**config.mk**
```make
export PLATFORM = asap7
export DESIGN_NAME = cdc_handshake_tx
export DESIGN_NICKNAME = d
export VERILOG_FILES = /design/src/rtl/cdc_handshake_tx.sv
export SDC_FILE = /design/constraint.sdc
export NUM_CORES = 1
export LEC_CHECK = 0
export BUFFER_PORTS_ARGS = -buffer_cell BUFx2_ASAP7_75t_R
export CAP_MARGIN = 20
export CORE_AREA = 1 1 5.1 5.3
export CORNER = BC
export DETAILED_ROUTE_END_ITERATION = 12
export DIE_AREA = 0 0 6.1 6.3
export PLACE_DENSITY_LB_ADDON = 0.3
export SLEW_MARGIN = 20
export SYNTH_ARGS = -nofsm -noshare
export SYNTH_HDL_FRONTEND = slang
export SYNTH_SLANG_ARGS = --single-unit
```
**constraint.sdc**
```tcl
# times in ps, capacitances in fF
create_clock -name clk -period 170 [get_ports clk]
set_clock_uncertainty 10 [all_clocks]
set_input_delay 42.5 -clock clk [delete_from_list [all_inputs] [get_ports clk]]
set_output_delay 42.5 -clock clk [all_outputs]
set_load 3 [all_outputs]
```
**src/rtl/cdc_handshake_tx.sv**
```systemverilog
// Purpose     : 4-phase req/ack transmitter handing one word at a time to an asynchronous far domain.
// Latency     : accept -> done = far-side echo delays + 2 sync cycles per ack edge + 1 cycle.
// Backpressure: in_ready is low from accept until done, and whenever the synchronized ack is high.
//
// Ports:
//   clk, rst            single rising-edge clock; asynchronous active-high reset
//   in_valid/in_ready   local valid/ready; in_data is captured into tx_data on accept
//   ack_async           far-domain acknowledge, resynchronized internally (2 flops)
//   req_out, tx_data    registered request and held data bus toward the far domain
//   done, err           one-cycle pulses: handshake completed / request timed out
//
// Optional feature: define CDC_TX_TIMEOUT_EN to abort a request that is not acknowledged
// within TIMEOUT_CYC cycles (err pulse, no done). Without it err is constant 0.
module cdc_handshake_tx #(
  parameter int DATA_W      = 3,
  parameter int TIMEOUT_CYC = 15
) (
  input  logic              clk,
  input  logic              rst,
  input  logic              in_valid,
  input  logic [DATA_W-1:0] in_data,
  output logic              in_ready,
  input  logic              ack_async,
  output logic              req_out,
  output logic [DATA_W-1:0] tx_data,
  output logic              done,
  output logic              err
);

  typedef enum logic [1:0] {
    IDLE   = 2'd0,
    REQ_HI = 2'd1,
    REQ_LO = 2'd2
  } state_t;

  state_t            state;
  state_t            state_nxt;
  logic              ack_meta;
  logic              ack_sync;
  logic              req_nxt;
  logic [DATA_W-1:0] tx_data_nxt;
  logic              done_nxt;
  logic              accept;

  // ack_async is only ever touched by this first flop.
  always_ff @(posedge clk or posedge rst) begin
    if (rst) begin
      ack_meta <= 1'b0;
      ack_sync <= 1'b0;
    end else begin
      ack_meta <= ack_async;
      ack_sync <= ack_meta;
    end
  end

  // A stale high ack (far side still releasing, or spurious) blocks new requests.
  assign in_ready = (state == IDLE) && !ack_sync;
  assign accept   = in_valid && in_ready;

`ifdef CDC_TX_TIMEOUT_EN
  localparam logic [7:0] TO_LAST = 8'(TIMEOUT_CYC - 1);

  logic [7:0] to_cnt;
  logic [7:0] to_cnt_nxt;
  logic       aborted;
  logic       aborted_nxt;
  logic       err_nxt;
`else
  localparam int unused_timeout_cyc = TIMEOUT_CYC;
`endif

  always_comb begin
    state_nxt   = state;
    req_nxt     = req_out;
    tx_data_nxt = tx_data;
    done_nxt    = 1'b0;
`ifdef CDC_TX_TIMEOUT_EN
    to_cnt_nxt  = to_cnt;
    aborted_nxt = aborted;
    err_nxt     = 1'b0;
`endif
    case (state)
      IDLE: begin
        if (accept) begin
          state_nxt   = REQ_HI;
          req_nxt     = 1'b1;
          tx_data_nxt = in_data;
`ifdef CDC_TX_TIMEOUT_EN
          to_cnt_nxt  = '0;
          aborted_nxt = 1'b0;
`endif
        end
      end
      REQ_HI: begin
`ifdef CDC_TX_TIMEOUT_EN
        to_cnt_nxt = to_cnt + 8'd1;
`endif
        if (ack_sync) begin
          state_nxt = REQ_LO;
          req_nxt   = 1'b0;
        end
`ifdef CDC_TX_TIMEOUT_EN
        // A late ack still completes normally; only a silent far side aborts.
        else if (to_cnt == TO_LAST) begin
          state_nxt   = REQ_LO;
          req_nxt     = 1'b0;
          err_nxt     = 1'b1;
          aborted_nxt = 1'b1;
        end
`endif
      end
      REQ_LO: begin
        // Wait for the far side to drop ack so the next request starts clean.
        if (!ack_sync) begin
          state_nxt = IDLE;
`ifdef CDC_TX_TIMEOUT_EN
          done_nxt  = !aborted;
`else
          done_nxt  = 1'b1;
`endif
        end
      end
      default: begin
        state_nxt = IDLE;
        req_nxt   = 1'b0;
      end
    endcase
  end

  always_ff @(posedge clk or posedge rst) begin
    if (rst) begin
      state   <= IDLE;
      req_out <= 1'b0;
      tx_data <= '0;
      done    <= 1'b0;
    end else begin
      state   <= state_nxt;
      req_out <= req_nxt;
      tx_data <= tx_data_nxt;
      done    <= done_nxt;
    end
  end

`ifdef CDC_TX_TIMEOUT_EN
  always_ff @(posedge clk or posedge rst) begin
    if (rst) begin
      to_cnt  <= '0;
      aborted <= 1'b0;
      err     <= 1'b0;
    end else begin
      to_cnt  <= to_cnt_nxt;
      aborted <= aborted_nxt;
      err     <= err_nxt;
    end
  end
`else
  assign err = 1'b0;
`endif

endmodule

```
# After elaboration in Yosys (flattened, before gate mapping)
# Index checks and enable logic that the tools add are counted.
# W data, S select, Z words.
[totals]
reg_bits = 9
latch_bits = 0
mem_bits_rw = 0
rom_bits = 0
inputBits = 7
out_inout_bits = 7
word_cells = 28
mem_count = 0
[classes]
addsub = 0
n_mul = 0
div_mod_pow = 0
magnitude_cmp = 0
n_eq_ne = 5
n_shift = 0
muxes = 9
bitwise_logic = 1
reduce_logical = 7
[op_table]
columns = ["cell", "count"]
rows = [
  ["$mux W2", 3],
  ["$ne A2 B2 Y1 const B", 3],
  ["$pmux W2 S3", 1],
  ["$reduce_and A3 Y1", 2],
  ["$mux W1", 4],
  ["$pmux W1 S3", 1],
  ["$eq A2 B1 Y1 const B", 1],
  ["$eq A2 B2 Y1 const B", 1],
  ["$logic_and A1 B1 Y1", 2],
  ["$logic_not A2 Y1", 1],
  ["$reduce_and A2 Y1", 1],
  ["$logic_not A1 Y1", 1],
  ["$not A1 Y1", 1],
]

# Longest topological paths before layout
# Gate-level depths: netlist of the first run.
[depth]
word_depth = 5
depth_mapped = 3

# Worst setup path before layout of the first run
# OpenSTA, ideal clock, no wires.
[synth_timing]
path_kind = "flip-flop to flip-flop"
start = "reg state[0]"
end = "reg tx_data[0]"
t_arrival_ps = 108.0
t_required_ps = 145.3
setup_slack_ps = 37.3
stages_incl_launch_ff = 3
cell_sequence = "DFFASRHQNx1 > AND4x2 > OA21x2"
[synth_via]
elab_chain_cells = 4
[synth_rtl]
columns = ["item", "line_no", "source"]
rows = [
  ["start, declared", "36", "state_t state;"],
  ["start signal, assigned", "137", "state <= state_nxt;"],
  ["$logic_not A2 Y1 (*)", "57, 82", ""],
  ["$logic_and A1 B1 Y1", "57", "assign in_ready = (state == IDLE) && !ack_sync;"],
  ["$logic_and A1 B1 Y1", "58", "assign accept = in_valid && in_ready;"],
  ["$reduce_and A2 Y1 (no source line) (*)", "--", ""],
  ["end signal, assigned", "139", "tx_data <= tx_data_nxt;"],
  ["end, declared", "25", "output logic [DATA_W-1:0] tx_data,"],
]
# Every way passes the cells marked *; elsewhere a longest branch is shown, timed or not.
# A chain may end at the register's enable or synchronous reset.

# Final worst setup path of the first run
[layout_timing]
start = "reg state[1]"
end = "out in_ready"
[layout_via]
elab_chain_cells = 2
[layout_rtl]
columns = ["item", "line_no", "source"]
rows = [
  ["$logic_not A2 Y1", "57", ""],
  ["$logic_and A1 B1 Y1", "57", ""],
  ["end, declared", "22", "output logic in_ready,"],
]
# Every way passes these cells.

==> flow_summary.json, run 1 <==
{
  "fin_crit_sh_pct": 93.67,
  "grt_pass1_wl_um": 145,
  "reg2reg_depth": 3,
  "start_util_pct": 33.69,
  "drtIter0Drc": 0,
  "num_rows": 15,
  "drt-m2-wl_um": 29,
  "whs_path_depth": 1,
  "vias": 370,
  "rsz0062_at_grt": "no",
  "power_density_mw_per_mm2": 26540,
  "cts_sinks": 9,
  "synth_seq_area_share_pct": 61.74,
  "viasPerCell": 3.936,
  "yosysWarnings": 1,
  "hold_end": "ack_meta",
  "syn_avg_cell_area_um2": 0.1454,
  "final_cell_mix": "BUFx2, INVx1, DFFASRHQNx1, TIEHIx1",
  "placed_area_um2": 7.552,
  "ys_types": 14,
  "r2r_slack_ps": 30,
  "core_area_um2": 16.40,
  "stdcell_area_um2": 8.106,
  "nets": 72,
  "p_leak_uw": 0.003305,
  "vdd_drop_max_mv": 4.674,
  "cts_resized": 0,
  "fin_total_pwr_uw": 215.1,
  "status": "complete, no violations",
  "io_buffers": 12,
  "worstHoldPathType": "in2reg",
  "fin_setup_tns_ps": 0,
  "die-area_um2": 38.43,
  "grt-ovfl-total": 0,
  "clock_latency_ps": 28,
  "wl_m3_um": 32,
  "cts_setup_buffers": 3,
  "cts_made_buffers": 3,
  "hold_viol": 0,
  "startpoint_type": "flip-flop",
  "grt_pass1_vias": 394,
  "mostFrequentLayoutCell": "BUFx2",
  "die_w_um": 6.100,
  "r2r-end": "tx_data[2]",
  "clockRootBuffer": "BUFx2",
  "drc": 0,
  "synth_area_um2": 5.526,
  "io_pins": 14,
  "period_minus_slack_ps": 159.2,
  "drtPass1Iterations": 1,
  "fillCellCount": 93,
  "clk_path_buf_depth": 2,
  "dp_hpwl_um": 63.50,
  "drive_gt1_share_pct": 39.06,
  "r2r-start": "ack_sync",
  "min-delay-start": "ack_async",
  "critPathKind": "reg2out",
  "globalplace.congestion": 0.4581,
  "grtUsageTotal_pct": 3.147,
  "critical_path_arrival_ps": 107,
  "n_antenna_cell": 0,
  "area_growth_pct": 46.70,
  "end_kind": "primary output",
  "max_freq_mhz": 6280,
  "grt_max_degree": 10,
  "synth_seq_cells": 9,
  "final_antenna_net_count": 0,
  "setup_viol": 0,
  "die_height_um": 6.300,
  "crit_slowest_cell": "DFFASRHQNx1",
  "slew_headroom_pct": 83.19,
  "routed-wl-m4_um": 12,
  "crit_fanout": 2,
  "cts_tree": "done",
  "path_cells": "AND3x1 > BUFx2",
  "cp_slowest_stage_delay_ps": 43,
  "required_ps": 118,
  "hold_buffers": 0,
  "maxSlewViolCount": 0,
  "worst_slew_pin_slew_ps": 53.79,
  "synthCells": 38,
  "maxCapViolCount": 0,
  "wl_per_cell_um": 0.8298,
  "cts_max_level": 1,
  "routed_wirelength_um": 78,
  "clk_pin_slew_ps": 12
}
-- critical path: cells and delay by family, from the launching register on --
kind / cells / cell delay, ps
buf+inv: 1 / 17
flops: 1 / 43
simple gates: 1 / 19
-- cell families after synthesis --
logic type | Yosys count | synth area share [%]
AND/OR/NAND/NOR | 7 | 11.61
XOR/XNOR | 1 | 2.902
AO/OA/AOI/OAI | 6 | 11.35
other | 2 | 1.583
buffers and inverters | 13 | 10.82
flip-flops | 9 | 61.74
-- per-layer routing --
metal | vias up | part of all wire (%) | GRT usage [%]
M1 | 153 | - | -
M2 | 186 | 37 | 5.741
M3 | 23 | 41 | 5.289
M4 | 8 | 15 | 2.982
M5 | 0 | 5.1 | 1.850
M6 | 0 | 0 | 0
M7 | - | 0 | 0
-- cell usage after synthesis --
cell | number | area share (%)
XNOR2x2 | 1 | 2.9
AND4x2 | 1 | 2.1
TIEHIx1 | 1 | 0.79
TIELOx1 | 1 | 0.79
NAND2x1 | 3 | 4.7
OA21x2 | 3 | 5.5
DFFASRHQNx1 | 9 | 62
AO21x1 | 1 | 1.6
AO32x1 | 1 | 2.1
INVx1 | 12 | 9.5
AND3x1 | 2 | 3.2
BUFx2 | 1 | 1.3
NOR2x1 | 1 | 1.6
OA211x2 | 1 | 2.1
-- power breakdown --
part	switching (uW)	internal, uW	total, uW
Clock	25.4	31.1	56.4
Combinational	36.7	33.4	70.1
Sequential	4.47	84.1	88.6
Total	66.6	149	215
-- state kept, by name, indices dropped and copies added, names as in the netlist --
name	count
tx_data	3
state	2
ack_meta	1
ack_sync	1
done	1
req_out	1
-- worst max-delay path by stage --
stage | slack (ps) | cells after the start | start | end
6_report | 11 | 2 | state[1] | in_ready
5_1_grt | 7 | 2 | state[1] | in_ready
4_1_cts | 10 | 2 | state[1] | in_ready
3_5_place_dp | 26 | 2 | state[0] | in_ready
3_3_place_gp | 27 | 2 | state[0] | in_ready
2_1_floorplan | 37 | 2 | state[0] | tx_data[0]
-- metrics by stage --
| step | util (%) | hold slack [ps] | worst slack [ps] | instances |
|---|---|---|---|---|
| after detailed placement | 46.04 | 21.56 | 25.87 | 87 |
| final | 49.42 | 2.983 | 10.75 | 94 |
| after CTS | 49.42 | 2.445 | 10.43 | 94 |
| after global placement | 46.04 | 21.12 | 27.03 | 87 |
| after floorplan | - | 20.83 | 37.30 | 46 |
| after global routing | 49.42 | 1.209 | 6.565 | 94 |
-- layout make-up --
cell class              instances  area [um^2]  area share, %
clock buffers                   4       0.2916          3.597
inverters                      12       0.5249          6.475
multi-input cells              14        1.429          17.63
flip-flops and latches          9        3.412          42.09
well taps                      30       0.8748          10.79
tie cells                      10       0.4374          5.396
repair buffers                 15        1.137          14.03
(Power assumes the default switching activity.)
==> run 2, diff against run 1 <==
--- a/config.mk
+++ b/config.mk
@@ -11,7 +11,7 @@
 export CORNER = BC
 export DETAILED_ROUTE_END_ITERATION = 12
 export DIE_AREA = 0 0 6.1 6.3
-export PLACE_DENSITY_LB_ADDON = 0.3
+export PLACE_DENSITY = 0.6
 export SLEW_MARGIN = 20
 export SYNTH_ARGS = -nofsm -noshare
 export SYNTH_HDL_FRONTEND = slang
==> constraint.sdc (replaced) <==
# times in ps, capacitances in fF
create_clock -name clk -period 185 [get_ports clk]
set_clock_uncertainty 10 [all_clocks]
set_input_delay 46.25 -clock clk [delete_from_list [all_inputs] [get_ports clk]]
set_output_delay 46.25 -clock clk [all_outputs]
set_load 3 [all_outputs]
==> run 2 against run 1 <==
Hold slack better by 3.3 ps. Largest power group unchanged. Worst setup slack lost 4.5 ps. Count of clock-buffer cells in the layout is the same. Die area unchanged. Critical path depth unchanged. Combinational power shrank 18%. Critical path type unchanged. First-iteration DRC count rose by 38. Register-to-register slack gained 16 ps.
==> flow_summary.json, run 2 (synthesis gave the netlist of run 1 again) <==
{
  "rsz0062_at_grt": "no",
  "critical_path_arrival_ps": 122,
  "cts_tree": "done",
  "grtUsageTotal_pct": 3.068,
  "drtIter0Drc": 38,
  "status": "complete, no violations",
  "clk_path_buf_depth": 2,
  "slew_headroom_pct": 83.53,
  "grt_pass1_vias": 342,
  "hold_viol": 0,
  "drc": 0,
  "drive_gt1_share_pct": 36.07,
  "maxSlewViolCount": 0,
  "regMostFlops": "tx_data",
  "worst_slew_pin_slew_ps": 52.71,
  "final_util_pct": 47.82,
  "core_area_um2": 16.40,
  "io_pins": 14,
  "die-area_um2": 38.43,
  "nets": 69,
  "postLayoutSetupSlackWorst_ps": 6.300,
  "num_rows": 15,
  "grt_max_degree": 10,
  "viasPerCell": 4.044,
  "hold_buffers": 0,
  "die_w_um": 6.100,
  "period_minus_slack_ps": 178.7,
  "largest_reg_flops": 3,
  "area_growth_pct": 41.95,
  "cts_made_buffers": 3,
  "vdd_drop_max_mv": 4.786,
  "startpoint_type": "flip-flop",
  "end_kind": "primary output",
  "io_buffers": 12,
  "die_height_um": 6.300,
  "grt-ovfl-total": 0,
  "power_density_mw_per_mm2": 24810,
  "clk_pin_slew_ps": 12,
  "setup_viol": 0,
  "dp_hpwl_um": 67.30,
  "final_cell_mix": "BUFx2, INVx1, DFFASRHQNx1, TIEHIx1",
  "max_freq_mhz": 5596,
  "cp_slowest_stage_delay_ps": 55,
  "critPathKind": "reg2out",
  "cts_sinks": 9,
  "finalNonFillerCells": 91,
  "maxCapViolCount": 0,
  "hold_slack_ps": 6.244,
  "path_cells": "AND3x1 > BUFx2",
  "final_antenna_net_count": 0,
  "clockRootBuffer": "BUFx2",
  "top_regs": "tx_data x3, state x2",
  "drtPass1Iterations": 2,
  "post-place-ws_ps": 37.68,
  "start_util_pct": 33.69,
  "grt_pass1_wl_um": 136,
  "fin_setup_tns_ps": 0,
  "crit_fanout": 7,
  "clock_latency_ps": 28,
  "cts_max_level": 1,
  "n_antenna_cell": 0,
  "p_leak_uw": 0.003036,
  "dp.cells": 87,
  "worstHoldPathType": "in2reg",
  "mostFrequentLayoutCell": "BUFx2",
  "routed_wirelength_um": 82,
  "cts_setup_buffers": 0,
  "fin_crit_sh_pct": 96.59,
  "vias": 368,
  "crit_slowest_cell": "DFFASRHQNx1",
  "cts_resized": 0,
  "required_ps": 129,
  "wl_per_cell_um": 0.9011,
  "globalplace.congestion": 0.4641
}
==> run 2: worst max-delay path, delay by kind of cell, from the launching register on <==
| family | cells | cell delay (ps) |
|---|---|---|
| flops | 1 | 55 |
| simple gates | 1 | 22 |
| buf+inv | 1 | 17 |
==> run 2: layout make-up <==
type                       count  area, um^2
tie                           10      0.4374
inverter                      12      0.5249
tap                           30      0.8748
timing repair buffer          12      0.8748
multi-input combinational     14       1.429
fill                         102       8.558
clock buffer                   4      0.2916
sequential                     9       3.412
==> run 2: worst paths after layout <==
kind	endpoint	slack, ps	from	depth (start not counted)
setup / recovery	in_ready	6	state[0]	2
hold / removal	ack_meta	6	ack_async	1
setup reg to reg	tx_data[1]	45	state[0]	2
hold reg to reg	ack_sync	21	ack_meta	1
max in group asynchronous	state[1]	137	rst	2
min in group asynchronous	ack_meta	17	rst	2
==> run 2: metrics by stage <==
step / instance area (um^2) / power [uW]
6_report: 7.844 / 194.6
5_1_grt: 7.844 / 201.7
3_3_place_gp: 7.552 / 143.4
3_5_place_dp: 7.552 / 143.6
4_1_cts: 7.844 / 196.4
2_1_floorplan: 5.876 / 126.5
==> run 2: report_power, final <==
| group | switching [uW] | leakage [uW] | internal, uW |
|---|---|---|---|
| Sequential | 7.12 | 0.00105 | 77.2 |
| Clock | 24.3 | 0.000174 | 28.6 |
| Combinational | 29.8 | 0.00181 | 27.6 |
==> run 2: layer usage <==
| layer | track usage, % | wire length (um) |
|---|---|---|
| M2 | 6.035 | 28 |
| M5 | 2.394 | 4 |
| M6 | 0 | 0 |
| M4 | 2.982 | 15 |
| M7 | 0 | 0 |
| M3 | 4.312 | 34 |
==> run 3, diff against run 2 <==
--- a/config.mk
+++ b/config.mk
@@ -11,7 +11,7 @@
 export CORNER = BC
 export DETAILED_ROUTE_END_ITERATION = 12
 export DIE_AREA = 0 0 6.1 6.3
-export PLACE_DENSITY = 0.6
+export PLACE_DENSITY = 0.62
 export SLEW_MARGIN = 20
 export SYNTH_ARGS = -nofsm -noshare
 export SYNTH_HDL_FRONTEND = slang
==> constraint.sdc (replaced) <==
# times in ps, capacitances in fF
create_clock -name clk -period 160 [get_ports clk]
set_clock_uncertainty 10 [all_clocks]
set_input_delay 40 -clock clk [delete_from_list [all_inputs] [get_ports clk]]
set_output_delay 40 -clock clk [all_outputs]
set_load 3 [all_outputs]
==> run 3 against run 2 <==
Routed wire length stayed put. Critical path depth stayed put. Total power is 18% higher. Combinational power is 30% higher. First-iteration DRC count is 87% lower. Die area stayed put. Global-route usage is 0.054 points lower. Count of clock-buffer cells in the layout stayed put. Sequential power is 12% higher. Via count is 0.54% lower. Core utilization is 2.0 points higher.
==> flow_summary.json, run 3 (synthesis gave the netlist of run 1 again) <==
{
  "vias": 366,
  "worst_slew_pin_slew_ps": 52.98,
  "clock_latency_ps": 28,
  "p_leak_uw": 0.003348,
  "num_rows": 15,
  "crit_start": "ack_sync",
  "dp.cells": 87,
  "reg2reg_depth": 3,
  "die_w_um": 6.100,
  "drive_gt1_share_pct": 40.00,
  "grt_use_m4_pct": 3.326,
  "required_ps": 110,
  "clk_pin_slew_ps": 12,
  "startpoint_type": "flip-flop",
  "cp-endpoint": "in_ready",
  "status": "complete, no violations",
  "crit_fanout": 2,
  "clk_path_buf_depth": 2,
  "dp_hpwl_um": 65.50,
  "hold_viol": 0,
  "grt-ovfl-total": 0,
  "start_util_pct": 33.69,
  "drt-m2-wl_um": 30,
  "critPathKind": "reg2out",
  "wl_m3_um": 35,
  "clockRootBuffer": "BUFx2",
  "cts_max_level": 1,
  "rsz0062_at_grt": "no",
  "period_minus_slack_ps": 156.8,
  "cts_sinks": 9,
  "stdcell_area_um2": 8.179,
  "nets": 73,
  "fin_setup_tns_ps": 0,
  "finalNonFillerCells": 95,
  "grt_pass1_vias": 341,
  "r2r_slack_ps": 20,
  "core_area_um2": 16.40,
  "n_antenna_cell": 0,
  "max_freq_mhz": 6379,
  "end_kind": "primary output",
  "use_m3_pct": 5.045,
  "power_density_mw_per_mm2": 28140,
  "final_util_pct": 49.87,
  "maxCapViolCount": 0,
  "critical_path_arrival_ps": 107,
  "r2r-end": "tx_data[0]",
  "hold_slack_ps": 11.78,
  "slew_headroom_pct": 83.44,
  "io_buffers": 12,
  "cts_tree": "done",
  "worstHoldPathType": "in2async",
  "die_height_um": 6.300,
  "drtIter0Drc": 5,
  "grt_pass1_wl_um": 137,
  "cp_slowest_stage_delay_ps": 43,
  "wl_per_cell_um": 0.8632,
  "top_regs": "tx_data x3, state x2",
  "final_antenna_net_count": 0,
  "routed_wirelength_um": 82,
  "io_pins": 14,
  "largest_reg_flops": 3,
  "drc": 0,
  "cts_made_buffers": 3,
  "grt_max_degree": 10,
  "placed_area_um2": 7.552,
  "globalplace.congestion": 0.4713,
  "grtUsageTotal_pct": 3.013,
  "setup_viol": 0,
  "final_cell_mix": "BUFx2, INVx1, DFFASRHQNx1, TIEHIx1",
  "maxSlewViolCount": 0,
  "die-area_um2": 38.43,
  "viasPerCell": 3.853,
  "crit_slowest_cell": "DFFASRHQNx1",
  "vdd_drop_max_mv": 6.111,
  "drtPass1Iterations": 2,
  "grt_use_m2_pct": 5.445,
  "path_cells": "AND3x1 > BUFx2",
  "mostFrequentLayoutCell": "BUFx2",
  "fin_crit_sh_pct": 97.98,
  "r2r-start": "ack_sync",
  "regMostFlops": "tx_data",
  "busiest_layer": "M2",
  "area_growth_pct": 48.02,
  "routed-wl-m4_um": 13
}
[run 3: where the power goes]
group | total [uW] | leakage [uW] | switching (uW) | internal [uW]
combinational | 74.6 | 0.00212 | 38.7 | 35.9
sequential | 94.5 | 0.00105 | 5.16 | 89.3
clock | 61.1 | 0.000174 | 28.1 | 33.0
total | 230 | 0.00335 | 71.9 | 158
[run 3: worst min-delay path by stage]
stage | end | slack [ps] | depth (start not counted)
after floorplan | ack_meta | 20 | 0
after global placement | ack_sync | 21 | 1
after detailed placement | ack_sync | 21 | 1
after CTS | ack_meta | 12 | 2
after global routing | ack_meta | 11 | 2
final | tx_data[2] | 12 | 2
[run 3: timing repair]
item	in CTS	in global routing
hold endpoints to repair	1	0
endpoints found under the setup margin	1	0
setup buffers	3	0
hold buffers	1	0
resized for setup	0	0
[run 3: metrics by stage]
step,power (uW),setup slack [ps]
2_1_floorplan,146.2,27.30
5_1_grt,238.9,0.08919
6_report,230.1,3.234
4_1_cts,232.2,2.534
3_3_place_gp,165.9,19.63
3_5_place_dp,166.2,18.96
[run 3: cell type report]
cell class | instances | area, um^2
inverter | 12 | 0.5249
sequential | 9 | 3.412
clock buffer | 4 | 0.2916
fill | 113 | 8.223
tie | 10 | 0.4374
tap | 30 | 0.8748
multi-input combinational | 14 | 1.429
timing repair buffer | 16 | 1.210
[run 3: per-layer routing]
metal,vias to the layer above,share of wire [%]
M5,0,3.7
M1,155,-
M3,24,43
M7,-,0
M6,0,0
M4,6,16
M2,181,37
[run 3: critical path, delay by kind of cell, from the launching register on]
family                 cells  cell delay (ps)
AND/OR/NAND/NOR            1               19
flip-flops                 1               43
buffers and inverters      1               16
